--- src/rtl/riscv_pu_fetch_queue.sv ---
// Instruction fetch unit: owns the PC, issues in-order instruction reads and buffers them in a prefetch queue.
// Define RISCV_FETCH_PERF_EN to add the o_redirect_cnt / o_starve_cnt performance counters.
module riscv_pu_fetch_queue #(
  parameter int unsigned           ADDR_WIDTH  = 64,
  parameter int unsigned           INSTR_WIDTH = 32,
  parameter int unsigned           DEPTH       = 4,
  parameter logic [ADDR_WIDTH-1:0] RESET_PC    = '0,
  parameter logic [ADDR_WIDTH-1:0] PC_STEP     = ADDR_WIDTH'(4)
) (
  input  logic                   clk,
  input  logic                   reset,
  input  logic                   enable,
  input  logic                   i_stall,
  input  logic                   i_flush,
  input  logic                   i_jump_branch,
  input  logic [ADDR_WIDTH-1:0]  i_pc,
  input  logic                   i_interr,
  input  logic [ADDR_WIDTH-1:0]  i_interr_addr,
  output logic                   o_req_valid,
  input  logic                   i_req_ready,
  output logic [ADDR_WIDTH-1:0]  o_req_addr,
  input  logic                   i_rsp_valid,
  input  logic [INSTR_WIDTH-1:0] i_rsp_data,
  output logic                   o_instr_valid,
  output logic [INSTR_WIDTH-1:0] o_instr,
  output logic [ADDR_WIDTH-1:0]  o_pc,
  output logic                   o_flush
`ifdef RISCV_FETCH_PERF_EN
  ,
  output logic [31:0]            o_redirect_cnt,
  output logic [31:0]            o_starve_cnt
`endif
);

  localparam int unsigned PW = $clog2(DEPTH);
  localparam int unsigned CW = PW + 1;
  localparam logic [CW:0] DEPTH_X = (CW+1)'(DEPTH);

  logic [ADDR_WIDTH-1:0]  fetch_pc_q, fetch_pc_d;
  logic                   req_valid_q, req_valid_d;
  logic [ADDR_WIDTH-1:0]  req_addr_q, req_addr_d;
  logic [CW-1:0]          live_q, live_d;
  logic [CW-1:0]          discard_q, discard_d;
  logic [CW-1:0]          count_q, count_d;
  logic                   pend_q, pend_d;
  logic [ADDR_WIDTH-1:0]  pend_addr_q, pend_addr_d;
  logic                   flush_q;
  logic [PW-1:0]          q_rd_q, q_wr_q, pp_rd_q, pp_wr_q;
  logic [INSTR_WIDTH-1:0] q_instr_mem [DEPTH];
  logic [ADDR_WIDTH-1:0]  q_pc_mem    [DEPTH];
  logic [ADDR_WIDTH-1:0]  pp_mem      [DEPTH];

  logic                   redirect, req_fire, req_hold, rsp_drop, push, pop, issue_ok;
  logic [ADDR_WIDTH-1:0]  target;

  assign redirect = i_interr | i_jump_branch | i_flush;
  assign target   = i_interr ? i_interr_addr : i_pc;
  assign req_fire = req_valid_q & i_req_ready;
  assign req_hold = req_valid_q & ~i_req_ready;
  assign rsp_drop = i_rsp_valid & (redirect | (discard_q != '0));
  assign push     = i_rsp_valid & ~rsp_drop;
  assign pop      = (count_q != '0) & ~i_stall & enable & ~redirect;

  always_comb begin
    fetch_pc_d  = fetch_pc_q;
    live_d      = live_q;
    discard_d   = discard_q;
    count_d     = count_q;
    pend_d      = pend_q;
    pend_addr_d = pend_addr_q;
    if (redirect) begin
      // Everything already in flight, including a request accepted this cycle, becomes stale.
      live_d    = '0;
      discard_d = discard_q + live_q + CW'(req_fire) - CW'(i_rsp_valid);
      count_d   = '0;
      if (req_hold) begin
        pend_d      = 1'b1;
        pend_addr_d = target;
      end else begin
        pend_d     = 1'b0;
        fetch_pc_d = target;
      end
    end else begin
      if (req_fire) begin
        if (pend_q) begin
          discard_d  = discard_q + CW'(1);
          fetch_pc_d = pend_addr_q;
          pend_d     = 1'b0;
        end else begin
          live_d     = live_q + CW'(1);
          fetch_pc_d = fetch_pc_q + PC_STEP;
        end
      end
      if (i_rsp_valid) begin
        if (discard_q != '0) discard_d = discard_d - CW'(1);
        else                 live_d    = live_d - CW'(1);
      end
      count_d = count_q + CW'(push) - CW'(pop);
    end
  end

  // Credit check on next-state counters lets requests issue back to back.
  assign issue_ok    = enable & ~pend_d
                     & (({1'b0, count_d} + {1'b0, live_d}) < DEPTH_X)
                     & (({1'b0, live_d} + {1'b0, discard_d}) < DEPTH_X);
  assign req_valid_d = req_hold | issue_ok;
  assign req_addr_d  = req_hold ? req_addr_q : fetch_pc_d;

  always_ff @(posedge clk) begin
    if (reset) begin
      fetch_pc_q  <= RESET_PC;
      req_valid_q <= 1'b0;
      req_addr_q  <= '0;
      live_q      <= '0;
      discard_q   <= '0;
      count_q     <= '0;
      pend_q      <= 1'b0;
      pend_addr_q <= '0;
      flush_q     <= 1'b0;
      q_rd_q      <= '0;
      q_wr_q      <= '0;
      pp_rd_q     <= '0;
      pp_wr_q     <= '0;
      for (int i = 0; i < DEPTH; i++) begin
        q_instr_mem[i] <= '0;
        q_pc_mem[i]    <= '0;
        pp_mem[i]      <= '0;
      end
    end else begin
      fetch_pc_q  <= fetch_pc_d;
      req_valid_q <= req_valid_d;
      req_addr_q  <= req_addr_d;
      live_q      <= live_d;
      discard_q   <= discard_d;
      count_q     <= count_d;
      pend_q      <= pend_d;
      pend_addr_q <= pend_addr_d;
      flush_q     <= redirect;
      if (req_fire) begin
        pp_mem[pp_wr_q] <= req_addr_q;
        pp_wr_q         <= pp_wr_q + PW'(1);
      end
      // Every response, kept or dropped, consumes its address from the pc pipe.
      if (i_rsp_valid) pp_rd_q <= pp_rd_q + PW'(1);
      if (push) begin
        q_instr_mem[q_wr_q] <= i_rsp_data;
        q_pc_mem[q_wr_q]    <= pp_mem[pp_rd_q];
      end
      if (redirect) begin
        q_rd_q <= '0;
        q_wr_q <= '0;
      end else begin
        if (push) q_wr_q <= q_wr_q + PW'(1);
        if (pop)  q_rd_q <= q_rd_q + PW'(1);
      end
    end
  end

  assign o_req_valid   = req_valid_q;
  assign o_req_addr    = req_addr_q;
  assign o_instr_valid = (count_q != '0);
  assign o_instr       = q_instr_mem[q_rd_q];
  assign o_pc          = q_pc_mem[q_rd_q];
  assign o_flush       = flush_q;

`ifdef RISCV_FETCH_PERF_EN
  logic [31:0] redirect_cnt_q, starve_cnt_q;

  always_ff @(posedge clk) begin
    if (reset) begin
      redirect_cnt_q <= '0;
      starve_cnt_q   <= '0;
    end else begin
      if (redirect && (redirect_cnt_q != '1)) redirect_cnt_q <= redirect_cnt_q + 32'd1;
      if (enable && (count_q == '0) && !redirect && (starve_cnt_q != '1))
        starve_cnt_q <= starve_cnt_q + 32'd1;
    end
  end

  assign o_redirect_cnt = redirect_cnt_q;
  assign o_starve_cnt   = starve_cnt_q;
`endif

endmodule

--- config.mk ---
export PLATFORM = ihp-sg13g2
export DESIGN_NAME = riscv_pu_fetch_queue
export DESIGN_NICKNAME = d
export VERILOG_FILES = /design/src/rtl/riscv_pu_fetch_queue.sv
export SDC_FILE = /design/constraint.sdc
export NUM_CORES = 1
export LEC_CHECK = 0
export BUFFER_PORTS_ARGS = -buffer_cell sg13g2_buf_2
export CORE_ASPECT_RATIO = 1.4
export CORE_MARGIN = 22
export CORE_UTILIZATION = 30
export CTS_BUF_LIST = sg13g2_buf_4
export CTS_CLUSTER_SIZE = 8
export DETAILED_ROUTE_END_ITERATION = 10
export SYNTH_ARGS = -nofsm -noshare
export SYNTH_HDL_FRONTEND = slang
export SYNTH_SLANG_ARGS = --single-unit
--- constraint.sdc ---
create_clock -name clk -period 3.2 [get_ports clk]
set_input_delay 0.64 -clock clk [delete_from_list [all_inputs] [get_ports clk]]
set_output_delay 0.64 -clock clk [all_outputs]
set_load 0.05 [all_outputs]
==> flow_summary.ini, run 1 <==
[run_status]
run_status = complete, but fails checks
violations = fanout limit

[floorplanning]
die_x_um = 477
taps = 0
row_count = 160
dieHeight_um = 651
start_util = 0.301
io_pins = 332
core-area_um2 = 262000
dieArea_um2 = 311000

[setup_path]
crit_fanout = 8
cp_common_cell = buf_2
critical-path-slowest-cell = buf_1
critPathLaunchType = flop
crit_buf_inv = 3
max_stage_delay_ns = 0.42
required_ns = 2.56
crit_arrival_ns = 2.21
crit_family = buffers and inverters
critical_path_class = reg2out
worstSetupEndpointType = output pin
cp_cell_sequence = buf_2 > buf_1 > mux4_1 > buf_2

[global_route]
grt_use_total = 0.0751
grt_max_degree = 17
overflow = 0
antenna_found_initial = 1
grt_pass1_vias = 36194
grt_pass1_wl_um = 272000

[clock_tree]
htreeDepth = 5
post-cts-setup-buffer-count = 0
clkLatencyLatePin_ns = 0.66
cts.sinks = 856
cts_root_buf = buf_4
clock_path_buffers = 4
clkTransAtPathRegs_ns = 0.05
cts_resized = 0
cts_made_buffers = 195
holdBufCountCts = 0
cts_tree = built

[layout]
insertedDiodeCount = 0
fillers = 16849
fin_util = 0.348
area_delta_synth_final_pct = 15.4
drive_above_1_share = 0.101
nNetsFinal = 6103

[logic_synthesis]
synth_cell_type_count = 35
synthCells = 4529
ys_warn_count = 1
synth_area_um2 = 78900
synth-seq-cells = 856
avgSynthCellArea_um2 = 17.4
yosysSeqAreaShare = 0.532

[power_and_ir_drop]
power_density_nw_per_um2 = 244
ir_drop_v = 0.00629
p_leak_nw = 11000

[route]
wl_per_cell_um = 30.5
via_per_inst = 5.87
dr.pass1.iters = 5
wl_um = 184000
final_antenna_net_count = 0
drtIter0Drc = 1820
vias = 35431
drc_errors = 0

[sta]
setup_viol = 0
tns_ns = 0
fmax_ghz = 0.351
hold_violations = 0
slew_headroom = 0.727
fin_ws_ns = 0.349
drv_fanout = 1
drv_slew = 0
skew_ns = 0.0370
fin_crit_ns = 2.85
rsz0062_at_grt = no
worst_slew_pin_slew_ns = 0.683
post-route-period-util = 0.891

[placed_design]
pre_cts_slack_ns = 0.508
hpwl_um = 147000
io_buffer_count = 331
gp_congestion = 0.544

[hold_path]
hold_path_class = in2reg

[job]
cap_violations = 0
worst register-to-register path: cells and delay by family (launching register included):
family	cells	stage delay, ns
AND/OR/NAND/NOR	4	1.36
AO/OA/AOI/OAI	2	0.46
XOR/XNOR	1	0.15
flip-flops	1	0.27
Yosys cell counts (all sizes together):
master	count	area, um^2
mux4	160	6100
nand3b	3	38.1
xor2	5	72.6
a21oi	180	1630
dfrbpq	856	41900
nor4	18	261
tiehi	1	7.26
and3	11	140
nand2	954	6930
nand3	50	454
and4	13	189
inv	213	1160
buf	526	4740
a21o	14	178
a221oi	22	319
xnor2	23	334
o21ai	652	5910
and2	32	290
nor2	281	2040
mux2	105	1910
nor3	94	860
a22oi	204	2210
nand2b	16	145
or3	5	63.5
or2	8	72.6
or4	12	174
nand4	43	468
nor2b	28	254
metrics by stage:
| stage | std cells | hold WS (ns) | power [mW] | instance area (um^2) |
|---|---|---|---|---|
| 5_1_grt | 6032 | 0.0188 | 23.0 | 91100 |
| 2_1_floorplan | 5384 | 0.262 | 16.5 | 85100 |
| 4_1_cts | 6032 | 0.0657 | 22.3 | 91100 |
| 3_3_place_gp | 5737 | 0.270 | 17.1 | 87500 |
| 6_report | 6032 | 0.180 | 22.3 | 91100 |
| 3_5_place_dp | 5737 | 0.276 | 17.1 | 87500 |
cell families (layout without fill, tap and decap cells):
logic type | count (synthesis) | after routing | share of synthesized area
AOI/OAI and AO/OA | 1072 | 1072 | 0.130
xor gates and xnor gates | 28 | 28 | 0.00515
buffers and inverters | 739 | 1387 | 0.0748
DFF | 856 | 856 | 0.532
muxes | 265 | 265 | 0.101
other | 1 | 856 | 0.0000920
and+or+nand+nor | 1568 | 1568 | 0.157
routing by layer:
layer | part of all wire | vias to the layer above | track usage | wire length (um)
Metal5 | 0.00091 | - | 0 | 167
Metal4 | 0.038 | 16 | 0.00318 | 7080
Metal3 | 0.46 | 806 | 0.126 | 85300
Metal2 | 0.50 | 16252 | 0.176 | 91600
Metal1 | - | 18357 | - | -
placed cells by master, fill, tap and decap left out, drive strengths merged, types with 32 or more instances in the layout:
cell type | Yosys | layout
inv | 213 | 299
nand4 | 43 | 43
mux4 | 160 | 160
a21oi | 180 | 180
nor2 | 281 | 281
mux2 | 105 | 105
nor3 | 94 | 94
and2 | 32 | 32
a22oi | 204 | 204
tiehi | 1 | 856
nand2 | 954 | 954
dfrbpq | 856 | 856
nand3 | 50 | 50
buf | 526 | 1088
o21ai | 652 | 652
state kept, by name, indices dropped and copies added (netlist names), named ones only:
| register | count |
|---|---|
| q_wr_q | 2 |
| o_req_addr | 64 |
| pend_q | 1 |
| o_req_valid | 1 |
| o_flush | 1 |
| q_pc_mem | 256 |
| pp_wr_q | 2 |
| count_q | 3 |
| q_rd_q | 2 |
| q_instr_mem | 128 |
| fetch_pc_q | 64 |
| pp_mem | 256 |
| pend_addr_q | 64 |
| live_q | 3 |
| discard_q | 3 |
| pp_rd_q | 2 |
layout make-up:
type                    count  area (um^2)  area share
clock inverters            86          533     0.00586
flip-flops and latches    856        41900       0.460
clock buffers             209         3030      0.0333
inverters                 213         1160      0.0127
tie cells                 856         6210      0.0682
multi-input cells        2933        31100       0.341
repair buffers            879         7140      0.0784
path summary, 6_finish.rpt:
path / cells past startpoint / endpoint / slack [ns] / start
min: 3 / q_instr_mem[0][22]$_SDFFCE_PN0P_ / 0.18 / i_rsp_data[22]
max: 4 / o_instr[20] / 0.35 / flop
max reg2reg: 7 / o_req_addr[58]$_SDFFE_PP0N_ / 0.82 / fetch_pc_q[21]$_SDFF_PP0_
min reg2reg: 2 / q_pc_mem[2][28]$_SDFFCE_PN0P_ / 0.29 / q_pc_mem[2][28]$_SDFFCE_PN0P_
report_power, final:
part	internal [mW]	switching (mW)
clock	2.51	2.83
combinational	0.684	1.16
sequential	14.8	0.283
(Power assumes the default switching activity.)
==> run 2: changes to the inputs <==
--- a/config.mk
+++ b/config.mk
@@ -5,6 +5,7 @@
 export SDC_FILE = /design/constraint.sdc
 export NUM_CORES = 1
 export LEC_CHECK = 0
+export ABC_AREA = 1
 export BUFFER_PORTS_ARGS = -buffer_cell sg13g2_buf_2
 export CORE_ASPECT_RATIO = 1.4
 export CORE_MARGIN = 22
==> flow_summary.ini, run 2 <==
[clock_tree]
clkLatencyLatePin_ns = 0.66
cts_made_buffers = 198
htreeDepth = 5
clkTransAtPathRegs_ns = 0.05
cts_root_buf = buf_4
holdBufCountCts = 0
cts.sinks = 856
clock_path_buffers = 4
cts_tree = built

[job]
cap_violations = 0

[floorplanning]
dieHeight_um = 635
start_util = 0.301
core-area_um2 = 249000
dieArea_um2 = 296000
taps = 0
die_x_um = 466
row_count = 156
io_pins = 332

[route]
dr.pass1.iters = 4
drtIter0Drc = 1855
wl_um = 179000
wl_per_cell_um = 27.7
vias = 36854
drc_errors = 0
final_antenna_net_count = 0
via_per_inst = 5.70

[placed_design]
hpwl_um = 142000
gp_congestion = 0.528
pre_cts_slack_ns = 0.185
io_buffer_count = 331

[logic_synthesis]
synth_area_leaders = dfrbpq_1 (56%), nand2_1 (12%), o21ai_1 (10%)
synthCells = 4801
synth_cell_type_count = 34
yosysSeqAreaShare = 0.559
synth-seq-cells = 856
synth_area_um2 = 75000
avgSynthCellArea_um2 = 15.6
synthTopCellsByCount = nand2_1 (1190), dfrbpq_1 (856), o21ai_1 (850)
yosysTopAreaCell = dfrbpq_1
ys_warn_count = 1
synth_top_area_frac = 0.559
yosysMostFrequentCell = nand2_1
ys.flop_type = dfrbpq_1

[global_route]
overflow = 0
grt_max_degree = 17
grt_pass1_wl_um = 267000
grt_pass1_vias = 37233
antenna_found_initial = 1
grt_use_total = 0.0765

[sta]
worst_slew_pin_slew_ns = 0.584
fin_ws_ns = 0.314
skew_ns = 0.0232
drv_fanout = 1
tns_ns = 0
fmax_ghz = 0.347
rsz0062_at_grt = no
setup_viol = 0
post-route-period-util = 0.902
slew_headroom = 0.767
hold_violations = 0
fin_crit_ns = 2.89
drv_slew = 0

[setup_path]
crit_arrival_ns = 3.42
startpoint = fetch_pc_q[7]$_SDFF_PP0_
critical_path_class = reg2reg
critPathLaunchType = flop
r2r_start = fetch_pc_q[7]$_SDFF_PP0_
crit_fanout = 5
required_ns = 3.74
worstSetupEndpointType = flop

[layout]
nNetsFinal = 6531
insertedDiodeCount = 0
final_common_cell = nand2_1
reg.largest.list = pp_mem (256), q_pc_mem (256), q_instr_mem (128)
layout_common_cells = nand2_1 (1190), tiehi (856), dfrbpq_1 (855)
drive_above_1_share = 0.104
area_delta_synth_final_pct = 19.0

[hold_path]
hold_start = i_rsp_valid
hold_path_class = in2reg

[power_and_ir_drop]
power_density_nw_per_um2 = 260
p_leak_nw = 10300
ir_drop_v = 0.00987

[run_status]
violations = fanout limit
run_status = complete, but fails checks
run 2: changes by cell type after synthesis, sizes merged, moves of 60 or more:
cell | previous run | this run
a21oi | 180 | 547
buf | 526 | 403
inv | 213 | 273
mux4 | 160 | 0
nand2 | 954 | 1199
nor2 | 281 | 176
nor3 | 94 | 27
o21ai | 652 | 850
run 2: cell families after synthesis:
kind of cell           synth area share
AO/OA/AOI/OAI                     0.200
AND/OR/NAND/NOR                   0.159
flip-flops                        0.559
buffers and inverters            0.0606
multiplexers                     0.0160
XOR/XNOR                        0.00465
other                         0.0000968
run 2: layer usage:
metal	wire length, um	vias up	global-route usage
Metal1	-	19182	-
Metal2	94600	16807	0.191
Metal3	77900	863	0.121
Metal4	6260	2	0.000682
Metal5	1	-	0
run 2: repair_timing:
action,in CTS,in global routing
setup buffers,0,2
hold endpoints to repair,0,0
gates resized for setup,0,9
endpoints found under the setup margin,0,45
run 2: critical path: stages (launching register included):
cell and delay [ns]:
dfrbpq_1 0.21, nand2_2 0.06, nor2_2 0.07, nand3_1 0.21, nor3_2 0.18, nand4_1 0.21, nor3_2 0.18, nand4_1 0.16
buf_4 0.12, nor3_1 0.11, nand3_1 0.18, nor3_2 0.17, nand3_1 0.25, nor3_2 0.22, nand3_1 0.11, nand2b_1 0.06
nand3_1 0.07, nand2_1 0.07, nand2_2 0.07, a21oi_2 0.06
run 2: path summary, 6_finish.rpt:
path	end	slack [ns]	depth (start not counted)
worst max-delay path	o_req_addr[63]$_SDFFE_PP0N_	0.31	19
worst min-delay path	flop	0.20	2
worst max register to register	o_req_addr[63]$_SDFFE_PP0N_	0.31	19
worst min register to register	pend_addr_q[15]$_SDFFE_PP0P_	0.29	2
run 2: where the power goes:
| part | internal [mW] | switching, mW |
|---|---|---|
| Clock | 2.52 | 2.85 |
| Sequential | 15.1 | 0.312 |
| Combinational | 0.700 | 1.73 |
run 2: layout make-up:
type                            count  area (um^2)
Clock buffer                      209         3030
Timing Repair Buffer              909         7460
Multi-Input combinational cell   3268        28500
Inverter                          273         1500
Tie cell                          856         6210
Clock inverter                     91          588
Fill cell                       16231       160000
Sequential cell                   856        41900
run 2: per-stage QoR:
step / area, um^2 / utilization / instances / hold slack (ns) / total power, mW
floorplan: 81200 / - / 5656 / 0.266 / 17.1
global placement: 85500 / 0.343 / 6159 / 0.276 / 18.0
detailed placement: 85600 / 0.343 / 6160 / 0.279 / 18.1
CTS: 89200 / 0.358 / 6460 / 0.107 / 23.3
global route: 89200 / 0.358 / 6462 / 0.0527 / 24.1
finish: 89200 / 0.358 / 6462 / 0.196 / 23.2
==> run 3: changes to the inputs <==
--- a/config.mk
+++ b/config.mk
@@ -7,12 +7,15 @@
 export LEC_CHECK = 0
 export ABC_AREA = 1
 export BUFFER_PORTS_ARGS = -buffer_cell sg13g2_buf_2
+export CELL_PAD_IN_SITES_DETAIL_PLACEMENT = 1
+export CELL_PAD_IN_SITES_GLOBAL_PLACEMENT = 2
 export CORE_ASPECT_RATIO = 1.4
 export CORE_MARGIN = 22
 export CORE_UTILIZATION = 30
 export CTS_BUF_LIST = sg13g2_buf_4
 export CTS_CLUSTER_SIZE = 8
 export DETAILED_ROUTE_END_ITERATION = 10
+export PLACE_DENSITY_LB_ADDON = 0.1
 export SYNTH_ARGS = -nofsm -noshare
 export SYNTH_HDL_FRONTEND = slang
 export SYNTH_SLANG_ARGS = --single-unit
==> flow_summary.ini, run 3 (synthesis results as in run 2) <==
[route]
drc_errors = 0
wl_metal2_um = 106000
metal3_length_um = 90700
wl_per_cell_um = 30.6
dr.pass1.iters = 4
drtIter0Drc = 1302
via_per_inst = 5.54
final_antenna_net_count = 0
wl_um = 198000
metal4WireLength_um = 1610
vias = 35786

[placed_design]
hpwl_um = 156000
io_buffer_count = 331
gp_congestion = 0.519
postPlaceCellArea_um2 = 85700

[power_and_ir_drop]
clock_power_share = 0.232
p_int_mw = 18.3
swShare = 0.214
p_leak_nw = 9750
power_frac_comb = 0.106
ir_drop_v = 0.00740
power_mw = 23.3
power_density_nw_per_um2 = 261
sequentialPowerShare = 0.661
switching_power_mw = 5.00

[floorplanning]
dieHeight_um = 635
die_x_um = 466
row_count = 156
core-area_um2 = 249000
io_pins = 332
start_util = 0.301
dieArea_um2 = 296000
taps = 0

[clock_tree]
cts.sinks = 856
cts_tree = built
htreeDepth = 5
clock_path_buffers = 4
cts_root_buf = buf_4
holdBufCountCts = 0
clkTransAtPathRegs_ns = 0.05
clkLatencyLatePin_ns = 0.69
cts_made_buffers = 206

[layout]
reg.largest.list = pp_mem (256), q_pc_mem (256), q_instr_mem (128)
area_delta_synth_final_pct = 19.1
layout_common_cells = nand2_1 (1190), tiehi (856), dfrbpq_1 (855)
drive_above_1_share = 0.104
fillers = 18150
fin_area_um2 = 89300
nNetsFinal = 6550
multiInputGateArea_um2 = 28500
final-seq-area_um2 = 41900
final_common_cell = nand2_1

[sta]
fin_crit_ns = 2.97
slew_headroom = 0.759
hold_violations = 0
fmax_ghz = 0.337
rsz0062_at_grt = yes
skew_ns = 0.0361
drv_fanout = 1
post-route-period-util = 0.927
worst_slew_pin_slew_ns = 0.604
drv_slew = 0
setup_viol = 0

[run_status]
violations = fanout limit
run_status = complete, but fails checks

[setup_path]
worstSetupEndpointType = flop
max_stage_delay_ns = 0.34
crit_fanout = 5
critPathLaunchType = flop
required_ns = 3.77
critical-path-slowest-cell = nor4_2
cp_cell_sequence = nand2_2 > nor2_2 > nand3_1 > nor3_2 > nand4_1 > buf_2 > nor3_2 > nand3_1 > inv_1 > nand3_1 > nor2_2 > nand2_1 > nor4_2 > nand2_1 > nor3_1 > nor2_1 > nor3_1 > o21ai_1 > a21oi_1
cp_common_cell = nand3_1
crit_arrival_ns = 3.53
crit_family = simple AND/OR/NAND/NOR gates
critical_path_class = reg2reg
crit_buf_inv = 2

[hold_path]
hold_path_class = in2reg

[global_route]
grt_pass1_vias = 39592
grt_use_total = 0.0856
grt_max_degree = 17
antenna_found_initial = 1
overflow = 0
grt_pass1_wl_um = 295000

[job]
cap_violations = 0
## run 3: changes by cell type in the layout (fill, tap and decap cells not counted)
cell	change
inv_2	-4
inv_4	-8
buf_2	+3
buf_4	+6
buf_1	-2
antennanp	+3
buf_8	+4
inv_1	+1
## run 3: worst paths after layout
check / startpoint / end / slack, ns / depth (start not counted)
setup reg to reg: fetch_pc_q[7]$_SDFF_PP0_ / o_req_addr[58]$_SDFFE_PP0N_ / 0.23 / 19
hold reg to reg: pend_addr_q[30]$_SDFFE_PP0P_ / pend_addr_q[30]$_SDFFE_PP0P_ / 0.29 / 2
hold / removal: i_rsp_valid / pp_rd_q[0]$_SDFFE_PP0P_ / 0.18 / 2
setup / recovery: fetch_pc_q[7]$_SDFF_PP0_ / o_req_addr[58]$_SDFFE_PP0N_ / 0.23 / 19
## run 3: power groups by stage
stage / Clock [mW] / Sequential [mW] / Combinational [mW]
2_1_floorplan: 0 / 15.7 / 1.37
3_5_place_dp: 0 / 15.7 / 2.52
3_3_place_gp: 0 / 15.6 / 2.51
5_1_grt: 6.02 / 15.5 / 2.81
6_report: 5.42 / 15.4 / 2.48
4_1_cts: 5.53 / 15.5 / 2.53
## run 3: per-layer routing
layer   global-route usage  share of wire  vias up
Metal1                   -              -    19228
Metal5                   0        0.00011        -
Metal3               0.144           0.46      222
Metal2               0.203           0.53    16334
Metal4            0.000292         0.0081        2
## run 3: repair_timing
action	in CTS	in global routing
setup buffers	1	3
pin swaps	2	2
endpoints found under the setup margin	10	44
resized for setup	1	9
## run 3: cell type report
cell class / count / area share
sequential: 856 / 0.470
multi-input combinational: 3268 / 0.319
timing repair buffer: 920 / 0.0857
tie: 856 / 0.0696
clock buffer: 209 / 0.0340
inverter: 273 / 0.0168
clock inverter: 80 / 0.00534
antenna: 3 / 0.000183
## run 3: per-stage QoR
| step | worst slack [ns] | hold WS (ns) | setup TNS, ns | cells | util |
|---|---|---|---|---|---|
| floorplan | 0.924 | 0.266 | 0 | 5656 | - |
| global placement | -0.116 | 0.277 | -0.437 | 6167 | 0.344 |
| detailed placement | -0.0610 | 0.279 | -0.182 | 6169 | 0.344 |
| CTS | 0.0474 | 0.0666 | 0 | 6459 | 0.358 |
| global route | -0.00194 | 0.0267 | -0.00194 | 6462 | 0.358 |
| finish | 0.232 | 0.176 | 0 | 6465 | 0.359 |
